$ cat config.mk
export PLATFORM = asap7
export DESIGN_NAME = countdown_timer
export DESIGN_NICKNAME = d
export VERILOG_FILES = /design/src/rtl/counter_pkg.sv /design/src/rtl/countdown_timer.sv
export SDC_FILE = /design/constraint.sdc
export NUM_CORES = 1
export LEC_CHECK = 0
export ABC_CLOCK_PERIOD_IN_PS = 370
export BUFFER_PORTS_ARGS = -buffer_cell BUFx2_ASAP7_75t_R
export CAP_MARGIN = 10
export CORE_ASPECT_RATIO = 0.75
export CORE_UTILIZATION = 57
export CORNER = TC
export DETAILED_ROUTE_END_ITERATION = 8
export PLACE_DENSITY_LB_ADDON = 0.08
export SLEW_MARGIN = 20
export SYNTH_ARGS = -nofsm -noshare
export SYNTH_HDL_FRONTEND = slang
export SYNTH_SLANG_ARGS = --single-unit
$ cat constraint.sdc
# times in ps, capacitances in fF
create_clock -name clk -period 370 [get_ports clk]
set_input_delay 37 -clock clk [delete_from_list [all_inputs] [get_ports clk]]
set_output_delay 37 -clock clk [all_outputs]
set_load 0.5 [all_outputs]
$ cat src/rtl/counter_pkg.sv
// counter_pkg: shared state encoding and default width for the counter family
package counter_pkg;
  localparam int N_DEFAULT = 7;
  typedef enum logic [1:0] {
    IDLE    = 2'd0,
    RUN     = 2'd1,
    PAUSE   = 2'd2,
    EXPIRED = 2'd3
  } state_t;
endpackage

$ cat src/rtl/countdown_timer.sv
// countdown_timer: loadable, pausable down-counter with borrow/busy/done flags
// Define COUNTDOWN_TIMER_AUTO_RELOAD_EN to reload load_val on expiry instead of stopping
module countdown_timer
  import counter_pkg::*;
#(
  parameter int n = N_DEFAULT
) (
  input  logic         clk,
  input  logic         rst_n,
  input  logic         tick_in,
  input  logic         start,
  input  logic         stop,
  input  logic [n:0]   load_val,
  output logic [n:0]   count,
  output logic         borrow,
  output logic         busy,
  output logic         done
);
  state_t     state, state_nxt;
  logic [n:0] count_nxt;
  logic       load, expire, reload, dec, borrow_nxt;
  always_comb begin
    load   = start && !stop && (state == IDLE || state == EXPIRED);
    dec    = state == RUN && !stop && tick_in;
    // count of 0 never reaches RUN, so treating <=1 as the last step also rules out wrapping
    expire = dec && count[n:1] == '0;
`ifdef COUNTDOWN_TIMER_AUTO_RELOAD_EN
    reload = expire && load_val != '0;
`else
    reload = 1'b0;
`endif
    state_nxt  = (load || reload)             ? (load_val == '0 ? EXPIRED : RUN) :
                 expire                       ? EXPIRED :
                 (state == RUN   && stop)     ? PAUSE :
                 (state == PAUSE && stop)     ? IDLE :
                 (state == PAUSE && start)    ? RUN : state;
    count_nxt  = (load || reload)             ? load_val :
                 (expire || (state == PAUSE && stop)) ? '0 :
                 dec                          ? count - 1'b1 : count;
    borrow_nxt = expire || (load && load_val == '0);
  end
  always_ff @(posedge clk or negedge rst_n) begin
    if (!rst_n) begin
      state  <= IDLE;
      count  <= '0;
      borrow <= 1'b0;
      busy   <= 1'b0;
      done   <= 1'b0;
    end else begin
      state  <= state_nxt;
      count  <= count_nxt;
      borrow <= borrow_nxt;
      busy   <= state_nxt == RUN || state_nxt == PAUSE;
      done   <= state_nxt == EXPIRED;
    end
  end
endmodule

# Word level (Yosys, flattened, before mapping)
# Cells that the tools add are included.
[op_classes]
reduce_logical = 18
muxes = 9
n_eq_ne = 6
add_sub_neg = 1
[op_table]
columns = ["operator", "n"]
rows = [
  ["2-to-1 mux 8 bit", 3],
  ["2-to-1 mux 2 bit", 6],
  ["logical AND 1 bit", 9],
  ["equality test 2 bit, second input constant", 4],
  ["zero test 8 bit", 1],
  ["subtractor 8 x 1 -> 8 bit, second input constant", 1],
  ["zero test 7 bit", 1],
  ["equality test 2 x 1 -> 1 bit, second input constant", 2],
  ["logical OR 1 bit", 4],
  ["nonzero test 3 bit", 1],
  ["zero test 2 bit", 1],
  ["zero test 1 bit", 1],
]
[word_totals]
elab_cells = 39
input_bits = 13
register_bits = 13

# Longest topological paths before layout
# Gate-level depths: netlist of the first run.
[logic_depth]
ltp_word = 9
mapped_depth = 7
mapped_depth_nobuf = 5

# Worst setup path before layout of the first run
# Ideal clock, no wire load.
[synth_path]
path_kind = "reg-to-reg"
start = "register count[0]"
end = "register count[5]"
n_path_buf = 0
period_less_slack_ps = 254.4
slack_ps = 115.6
setup_ps = 20.8
required_ps = 349.2
t_arrival_ps = 233.6
path_stages_with_launch = 6
path_cell_list = "DFFASRHQNx1 -> AND3x1 -> AND5x2 -> AND3x4 -> XNOR2x1 -> AO32x2"
[synth_between]
elab_chain_cells = 4
[synth_lines]
columns = ["element", "line_no", "source"]
rows = [
  ["from (decl)", "countdown_timer.sv:14", "output logic [n:0] count,"],
  ["from (signal assigned)", "countdown_timer.sv:51", "count <= count_nxt;"],
  ["subtractor 8 x 1 -> 8 bit", "countdown_timer.sv:39", "dec ? count - 1'b1 : count;"],
  ["2-to-1 mux 8 bit", "countdown_timer.sv:39", ""],
  ["2-to-1 mux 8 bit", "countdown_timer.sv:38", "(expire || (state == PAUSE && stop)) ? '0 :"],
  ["2-to-1 mux 8 bit", "countdown_timer.sv:37", "count_nxt = (load || reload) ? load_val :"],
]
# Every way passes these cells. The select of a mux whose other input is x is not followed.
# A chain may end at the register's enable or synchronous reset.

# Worst setup path after layout of the first run
[layout_path]
start = "register state[1]"
end = "register count[6]"
[layout_between]
elab_chain_cells = 7
elab_cells_between_ends = 14
[layout_lines]
columns = ["element", "line_no", "source"]
rows = [
  ["from (decl)", "countdown_timer.sv:19", "state_t state, state_nxt;"],
  ["from (signal assigned)", "countdown_timer.sv:50", "state <= state_nxt;"],
  ["equality test 2 x 1 -> 1 bit", "countdown_timer.sv:24", "dec = state == RUN && !stop && tick_in;"],
  ["logical AND 1 bit (2 in a row)", "countdown_timer.sv:24", ""],
  ["logical AND 1 bit", "countdown_timer.sv:26", "expire = dec && count[n:1] == '0;"],
  ["logical OR 1 bit", "countdown_timer.sv:38", ""],
  ["2-to-1 mux 8 bit", "countdown_timer.sv:38", ""],
  ["2-to-1 mux 8 bit", "countdown_timer.sv:37", ""],
]
# Parallel ways exist; a longest one is shown, timed or not.

==> impl_metrics.json, run 1 <==
{
  "synth_top_area_share": 0.383,
  "synthTopCellsByArea": "DFFASRHQNx1, INVx1, AND3x1",
  "crit_path_end_kind": "register",
  "vias_per_cell": 6.44,
  "path_class": "register to register",
  "postSynthAreaPerCell_um2": 0.133,
  "synth-seq-cells": 13,
  "cts-buffers-inserted": 3,
  "yosysUniqueCellTypes": 30,
  "grt_max_degree": 15,
  "wl_m4_um": 35,
  "drt_first_pass_iters": 4,
  "mostFrequentLayoutCells": "BUFx2, INVx1, DFFASRHQNx1, TIEHIx1, AND3x1",
  "vias": 1049,
  "n_antenna_cell": 0,
  "io_buffers": 23,
  "grt.overflow.total": 0,
  "synth_area_um2": 12.9,
  "path_max_fanout": 14,
  "grt_pass1_wl_um": 426,
  "fin_crit_sh": 0.765,
  "min_period_ps": 283,
  "final-hold-violation-count": 0,
  "core_um2": 20.6,
  "fmax_mhz": 3530,
  "drc": 0,
  "routed.top_layer": "M5",
  "multiInputGateArea_um2": 6.79,
  "gp_congestion": 0.507,
  "rsz0062_at_grt": "no",
  "seq_area_um2": 4.93,
  "p_leak_uw": 0.0110,
  "arrival_ps": 308,
  "dr_wl_m3_um": 110,
  "clockBufferDepth": 2,
  "rr_startpoint": "state[1]",
  "maxSlewViolCount": 0,
  "yosysTopAreaCell": "DFFASRHQNx1",
  "clk_latency_ps": 42,
  "fin_setup_tns_ps": 0,
  "whs_ps": 8.78,
  "yosys_warnings": 1,
  "power.density_nw_per_um2": 12600,
  "die_height_um": 6.11,
  "clk_pin_slew_ps": 23,
  "grt_pass1_vias": 1010,
  "cap_violations": 0,
  "initial_core_util": 0.624,
  "layout_commonest_cell": "BUFx2",
  "wl_m2_um": 92,
  "cts_sinks": 13,
  "r2r_cells": 5,
  "slew-limit-headroom": 0.754,
  "fin_skew_ps": 3.15,
  "io_pins": 24,
  "dp_cells": 158,
  "max_slew.worst_pin.slew_ps": 78.8,
  "wire_per_inst_um": 1.54,
  "reg2reg_slack_ps": 87,
  "syn_inst": 97,
  "dp_hpwl_um": 201,
  "synth_seq_area_share": 0.383,
  "clockRootBuffer": "BUFx2",
  "die_area_um2": 45.7,
  "finalSetupViolCount": 0,
  "drtIter0Drc": 34,
  "cts_tree": "done",
  "n_fill_cell": 100,
  "final_cells": 163,
  "reg2reg_to": "count[6]",
  "startpoint_type": "register",
  "ant_nets": 0,
  "hp-class": "input pin to async pin",
  "status": "finished, final reports clean",
  "fin_nets": 149,
  "ir_drop_v": 0.00515,
  "layout-drive-gt1-share": 0.370,
  "grtUsageTotal": 0.0727,
  "fp-row-count": 14,
  "die-width_um": 7.48,
  "htreeDepth": 1,
  "area_delta_synth_final_pct": 24.3,
  "required_ps": 395,
  "cts_setup_buffers": 0,
  "drt-total-wl_um": 251
}
==> flip-flops by register name, indices dropped and copies added (netlist names) <==
| signal | cells |
|---|---|
| busy | 1 |
| count | 8 |
| borrow | 1 |
| state | 2 |
| done | 1 |
==> cells by family after synthesis <==
group | Yosys count | share of synthesized area
XOR/XNOR | 3 | 0.0385
buffers and inverters | 20 | 0.0850
AO/OA/AOI/OAI | 24 | 0.214
AND/OR/NAND/NOR | 36 | 0.276
flip-flops | 13 | 0.383
other | 1 | 0.00340
==> per-stage QoR <==
stage	util	power, uW	instance area [um^2]	setup slack [ps]
2_1_floorplan	-	154	13.4	116
3_3_place_gp	0.757	177	15.6	89.4
3_5_place_dp	0.757	178	15.6	88.5
4_1_cts	0.775	202	16.0	89.6
5_1_grt	0.775	210	16.0	78.1
6_report	0.775	202	16.0	87.0
==> cell usage after synthesis, drive strengths merged <==
cell type,count
INV,18
DFFASRHQN,13
AND3,9
AO32,7
AND2,6
OR3,6
AO21,5
AOI21,5
NAND2,5
NOR2,3
XNOR2,3
AND4,2
BUF,2
OA211,2
OR2,2
OR4,2
AND5,1
AOI22,1
OA21,1
OA22,1
OA33,1
OAI21,1
TIEHI,1
==> per-layer routing <==
layer / global-route usage / up-vias
M5: 0.0267 / 0
M2: 0.158 / 551
M1: - / 402
M3: 0.137 / 79
M7: 0 / -
M6: 0 / 0
M4: 0.0362 / 17
==> worst max-delay path: stages (launching register included) <==
cell and delay (ps):
DFFASRHQNx1 92, AND2x2 37, OA211x2 51, NOR2x1 31, AO32x1 29, AO32x1 25
==> layout make-up <==
type,instances,share of cell area
clock buffers,4,0.0182
inverters,18,0.0520
tie cells,13,0.0356
flip-flops and latches,13,0.308
repair buffers,24,0.109
multi-input cells,63,0.425
well taps,28,0.0511
==> worst max path at each step <==
| stage | slack [ps] | depth (start not counted) | endpoint | startpoint |
|---|---|---|---|---|
| 3_5_place_dp | 89 | 5 | count[0] | state[1] |
| 2_1_floorplan | 116 | 5 | count[5] | count[0] |
| 5_1_grt | 78 | 5 | count[6] | state[1] |
| 4_1_cts | 90 | 5 | count[6] | state[1] |
| 3_3_place_gp | 89 | 5 | count[0] | state[1] |
| 6_report | 87 | 5 | count[6] | state[1] |
==> repair_timing <==
action,in CTS,in global routing
hold buffers,1,0
hold endpoints to repair,13,0
gates resized for setup,0,0
==> power breakdown <==
group	total (uW)	switching [uW]	internal (uW)
Clock	23.9	12.9	11.0
Combinational	98.8	44.8	54.0
Sequential	79.1	21.2	57.9
Total	202	78.9	123
Power figures use the tool's default switching activity.
==> inputs of run 2 (changes only) <==
--- a/config.mk
+++ b/config.mk
@@ -5,11 +5,12 @@
 export SDC_FILE = /design/constraint.sdc
 export NUM_CORES = 1
 export LEC_CHECK = 0
-export ABC_CLOCK_PERIOD_IN_PS = 370
+export ABC_AREA = 1
+export ABC_CLOCK_PERIOD_IN_PS = 250
 export BUFFER_PORTS_ARGS = -buffer_cell BUFx2_ASAP7_75t_R
 export CAP_MARGIN = 10
 export CORE_ASPECT_RATIO = 0.75
-export CORE_UTILIZATION = 57
+export CORE_UTILIZATION = 49
 export CORNER = TC
 export DETAILED_ROUTE_END_ITERATION = 8
 export PLACE_DENSITY_LB_ADDON = 0.08
==> constraint.sdc (replaced) <==
# times in ps, capacitances in fF
create_clock -name clk -period 250 [get_ports clk]
set_input_delay 25 -clock clk [delete_from_list [all_inputs] [get_ports clk]]
set_output_delay 25 -clock clk [all_outputs]
set_load 0.5 [all_outputs]
==> impl_metrics.json, run 2 <==
{
  "synth_top_area_share": 0.326,
  "yosysUniqueCellTypes": 23,
  "die-width_um": 8.41,
  "path_max_fanout": 5,
  "ant_nets": 0,
  "top_regs": "count x8, state x2",
  "power.density_nw_per_um2": 17200,
  "htreeDepth": 1,
  "fin_util": 0.719,
  "synth_commonest_cells": "INVx1, NOR2x1, NAND2x1, DFFASRHQNx1",
  "max_slew.worst_pin.slew_ps": 59.6,
  "clockRootBuffer": "BUFx2",
  "wl_m4_um": 32,
  "die_height_um": 6.81,
  "ir_drop_v": 0.00439,
  "drt-total-wl_um": 309,
  "layout_commonest_cell": "BUFx2",
  "clk_pin_slew_ps": 27,
  "required_ps": 275,
  "grtUsageTotal": 0.0706,
  "io_buffers": 23,
  "crit_path_start": "state[1]",
  "seqPwrFrac": 0.264,
  "crit_path_end_kind": "register",
  "drc": 0,
  "initial_core_util": 0.517,
  "fin_skew_ps": 3.03,
  "startpoint_type": "register",
  "fmax_mhz": 3920,
  "seq_area_um2": 4.93,
  "yosys_warnings": 1,
  "vias": 1194,
  "path_class": "register to register",
  "endpoint": "count[1]",
  "clk_latency_ps": 42,
  "mostFrequentLayoutCells": "BUFx2, NOR2x1, INVx1",
  "area_delta_synth_final_pct": 39.1,
  "r2r_cells": 7,
  "wire_per_inst_um": 1.41,
  "dominantRegCellSynth": "DFFASRHQNx1",
  "io_pins": 24,
  "p_comb_frac": 0.631,
  "grt_pass1_wl_um": 487,
  "synthTopCellsByArea": "DFFASRHQNx1, NOR2x1, NAND2x1",
  "rr_startpoint": "state[1]",
  "core_um2": 29.2,
  "grt.overflow.total": 0,
  "die_area_um2": 57.3,
  "status": "finished, violations left",
  "grt_max_degree": 14,
  "cts-buffers-inserted": 3,
  "fin_ws_ps": -5.10,
  "min_period_ps": 255,
  "finalSetupViolCount": 7,
  "yosysTopAreaCell": "DFFASRHQNx1",
  "fin_nets": 199,
  "synthArstFlopShare": 1.00,
  "cts_sinks": 13,
  "top_register": "count",
  "placed_cell_area_um2": 19.5,
  "vias_per_cell": 5.45,
  "syn_inst": 123,
  "drt_first_pass_iters": 2,
  "synth_area_um2": 15.1,
  "fp-row-count": 17,
  "n_fill_cell": 163,
  "dr_wl_m3_um": 149,
  "synth_seq_area_share": 0.326,
  "drtIter0Drc": 19,
  "dp_hpwl_um": 244,
  "p_clk_frac": 0.105,
  "power.internal_uw": 206,
  "layout-drive-gt1-share": 0.432,
  "reg2reg_to": "count[1]",
  "multiInputGateArea_um2": 9.16,
  "grt_pass1_vias": 1143,
  "netSwitchingPower_uw": 155,
  "clockBufferDepth": 2,
  "p_leak_uw": 0.0159,
  "arrival_ps": 280,
  "slew-limit-headroom": 0.814,
  "rsz0062_at_grt": "yes",
  "n_antenna_cell": 0,
  "synth-seq-cells": 13,
  "dp_slack_ps": -8.16,
  "violations": "negative setup slack",
  "routed.top_layer": "M5",
  "maxSlewViolCount": 0,
  "stdcell_area_um2": 21.0,
  "fin_crit_sh": 1.02,
  "hp-class": "input pin to register",
  "cts_tree": "done",
  "wl_m2_um": 114,
  "cap_violations": 0,
  "reg2reg_slack_ps": -5,
  "postSynthAreaPerCell_um2": 0.123,
  "switching_share": 0.430,
  "gp_congestion": 0.468,
  "final-hold-violation-count": 0,
  "largest_reg_flops": 8
}
[run 2: cell types whose count changed after synthesis, sizes merged, moves of 3 or more]
| cell | delta |
|---|---|
| NAND3 | +4 |
| AND2 | +4 |
| AOI21 | +3 |
| OR3 | -6 |
| NAND2 | +13 |
| AO21 | -4 |
| AO32 | -7 |
| OAI21 | +9 |
| AND3 | -8 |
| INV | +8 |
| NOR2 | +21 |
[run 2: layer usage]
metal | global-route usage | vias up
M3 | 0.142 | 71
M7 | 0 | -
M5 | 0.0155 | 0
M2 | 0.156 | 626
M6 | 0 | 0
M4 | 0.0296 | 19
M1 | - | 478
[run 2: critical path, stage by stage (launching register included)]
cell and delay [ps]:
DFFASRHQNx1 83, NAND2x2 33, INVx3 14, NAND2x2 22
NOR2x2 25, NOR2x2 26, OAI21x1 18, AOI21x1 13
[run 2: repair_timing]
item,4_1_cts,5_1_grt
endpoints found under the setup margin,6,11
setup buffers,1,4
hold buffers,2,2
cloned,1,0
gates resized for setup,2,4
endpoints found under the hold margin,13,2
pin swaps,0,6
[run 2: layout make-up]
class                           count  share of cell area
Tie cell                           13              0.0270
Multi-Input combinational cell     83               0.436
Timing Repair Buffer               46               0.181
Inverter                           26              0.0610
Sequential cell                    13               0.234
Tap cell                           34              0.0472
Clock buffer                        4              0.0139
[run 2: kinds of logic (layout without fill, tap and decap cells)]
kind of cell,Yosys count,in the layout,share of synthesized area
and+or+nand+nor,58,59,0.385
buffers and inverters,27,76,0.0916
AOI/OAI and AO/OA,21,21,0.163
DFF,13,13,0.326
xor gates and xnor gates,3,3,0.0318
other,1,13,0.00289
[run 2: power groups by stage]
stage               Clock [uW]  Combinational [uW]  Sequential (uW)
global placement             0                 214             96.7
global route              40.0                 239             96.5
detailed placement           0                 217             97.0
CTS                       37.7                 222             95.2
floorplan                    0                 135              103
finish                    37.8                 228             95.4
[run 2: worst min-delay path by stage]
stage,startpoint,end,slack (ps),cells past startpoint
floorplan,rst_n,borrow,4,0
global placement,rst_n,state[0],32,1
detailed placement,rst_n,state[0],32,1
CTS,load_val[3],count[3],0.09,3
global route,load_val[2],count[2],0.8,3
finish,load_val[2],count[2],0.3,3
[run 2: stage by stage]
step,setup TNS [ps],power [uW],instances,hold slack (ps)
after floorplan,-6.40,238,135,3.84
after global placement,-0.315,311,205,32.3
after detailed placement,-30.0,314,205,32.5
after CTS,-3.22,355,213,0.0869
after global routing,-52.5,376,219,0.753
final,-21.4,361,219,0.323
==> inputs of run 3 (changes only) <==
--- a/config.mk
+++ b/config.mk
@@ -7,14 +7,13 @@
 export LEC_CHECK = 0
 export ABC_AREA = 1
 export ABC_CLOCK_PERIOD_IN_PS = 250
-export BUFFER_PORTS_ARGS = -buffer_cell BUFx2_ASAP7_75t_R
 export CAP_MARGIN = 10
 export CORE_ASPECT_RATIO = 0.75
-export CORE_UTILIZATION = 49
+export CORE_UTILIZATION = 56
 export CORNER = TC
 export DETAILED_ROUTE_END_ITERATION = 8
-export PLACE_DENSITY_LB_ADDON = 0.08
-export SLEW_MARGIN = 20
+export DONT_BUFFER_PORTS = 1
+export PLACE_DENSITY = 0.77
 export SYNTH_ARGS = -nofsm -noshare
 export SYNTH_HDL_FRONTEND = slang
 export SYNTH_SLANG_ARGS = --single-unit
==> impl_metrics.json, run 3 (same netlist as run 2, synthesis figures left out) <==
{
  "n_antenna_cell": 0,
  "cp_common_cell": "NAND2x2",
  "rsz0062_at_grt": "yes",
  "cts_tree": "done",
  "fin_ws_ps": -2.93,
  "io_buffers": 0,
  "holdPathEnd": "count[5]",
  "path_class": "register to register",
  "reg2reg_slack_ps": -3,
  "max_stage_delay_ps": 78,
  "worstPathCellList": "INVx4 -> NAND2x2 -> INVx3 -> NAND2x2 -> BUFx3 -> OAI21x1 -> AOI21x1 -> XOR2x2",
  "layout-drive-gt1-share": 0.379,
  "final_cells": 201,
  "reg2reg_to": "busy",
  "grtUsageTotal": 0.0727,
  "placed_cell_area_um2": 17.9,
  "drt_first_pass_iters": 3,
  "gp_congestion": 0.476,
  "largest_reg_flops": 8,
  "path_max_fanout": 5,
  "die_height_um": 6.50,
  "htreeDepth": 1,
  "violations": "negative setup slack",
  "io_pins": 24,
  "min_period_ps": 253,
  "critPathBufInv": 3,
  "fin_util": 0.765,
  "slowest_stage": "DFFASRHQNx1",
  "die_area_um2": 52.0,
  "ir_drop_v": 0.00318,
  "crit_path_end_kind": "register",
  "drt-total-wl_um": 274,
  "fp-row-count": 16,
  "r2r_cells": 8,
  "die-width_um": 8.00,
  "dp_slack_ps": -5.76,
  "area_delta_synth_final_pct": 29.9,
  "n_fill_cell": 137,
  "finalSetupViolCount": 2,
  "cts-buffers-inserted": 3,
  "fin_skew_ps": 2.93,
  "drc": 0,
  "mostFrequentLayoutCells": "NOR2x1, INVx1, BUFx3",
  "max_slew.worst_pin.slew_ps": 56.7,
  "top_regs": "count x8, state x2",
  "holdPathStages": 3,
  "vias": 1084,
  "ant_nets": 0,
  "top_register": "count",
  "stdcell_area_um2": 19.6,
  "vias_per_cell": 5.39,
  "initial_core_util": 0.589,
  "crit_family": "flip-flops",
  "grt_max_degree": 14,
  "fin_crit_sh": 1.01,
  "fmax_mhz": 3950,
  "wire_per_inst_um": 1.36,
  "arrival_ps": 278,
  "core_um2": 25.7,
  "cap_violations": 0,
  "maxSlewViolCount": 0,
  "dp_cells": 182,
  "clk_pin_slew_ps": 23,
  "drtIter0Drc": 11,
  "status": "finished, violations left",
  "power.density_nw_per_um2": 16600,
  "p_leak_uw": 0.0144,
  "grt_pass1_wl_um": 478,
  "fin_nets": 183,
  "clk_latency_ps": 41,
  "startpoint_type": "register",
  "hp-class": "input pin to register",
  "p_total_uw": 326,
  "cts_sinks": 13,
  "grt_pass1_vias": 1086,
  "clockRootBuffer": "BUFx2",
  "clockBufferDepth": 2,
  "grt.overflow.total": 0,
  "rr_startpoint": "state[0]",
  "slew-limit-headroom": 0.823,
  "final-hold-violation-count": 0,
  "layout_commonest_cell": "NOR2x1",
  "hold_start": "load_val[5]",
  "dp_hpwl_um": 220,
  "required_ps": 275
}
==> run 3: final cells by class <==
type | count | area, um^2 | share of cell area
multi-input combinational | 83 | 9.10 | 0.463
timing repair buffer | 30 | 2.52 | 0.128
sequential | 13 | 4.93 | 0.251
inverter | 26 | 1.30 | 0.0661
clock buffer | 4 | 0.292 | 0.0148
tap | 32 | 0.933 | 0.0475
tie | 13 | 0.569 | 0.0290
==> run 3: worst max-delay path by stage <==
stage                        start       end  cells after the start
final                     state[0]      busy                      8
after global routing      state[1]  count[4]                      8
after CTS                 state[0]  count[5]                      7
after detailed placement  state[0]  count[1]                      8
after global placement    state[0]  count[7]                      7
after floorplan           state[1]  count[0]                      6
==> run 3: through the flow <==
stage	hold slack, ps	setup TNS, ps
floorplan	3.84	-6.40
global placement	4.05	-0.288
detailed placement	4.02	-21.1
CTS	1.09	-4.52
global route	1.07	-52.3
finish	2.33	-5.67
==> run 3: worst reg2reg max path, stage delays in order, from the launching register on <==
cell and delay [ps]:
DFFASRHQNx1 78, INVx4 18, NAND2x2 17, INVx3 14, NAND2x2 18, BUFx3 24
OAI21x1 13, AOI21x1 17, XOR2x2 36
==> run 3: power breakdown <==
part | internal [uW] | leakage, uW | switching, uW
registers | 80.9 | 0.00217 | 14.4
logic | 87.1 | 0.0119 | 108
clock network | 16.2 | 0.000273 | 19.2
total | 184 | 0.0144 | 142
==> run 3: layer usage <==
layer | vias up | wire [um] | GRT usage
M2 | 561 | 105 | 0.152
M6 | 0 | 0 | 0
M7 | - | 0 | 0
M1 | 446 | - | -
M3 | 60 | 127 | 0.152
M4 | 17 | 27 | 0.0303
M5 | 0 | 14 | 0.0197
==> run 3: what timing repair did <==
action | in CTS | in global routing
hold buffers | 10 | 1
gates resized for setup | 2 | 3
setup buffers | 1 | 2
pin swaps | 1 | 3
hold endpoints to repair | 17 | 1
cloned | 1 | 0
setup endpoints to repair | 7 | 8
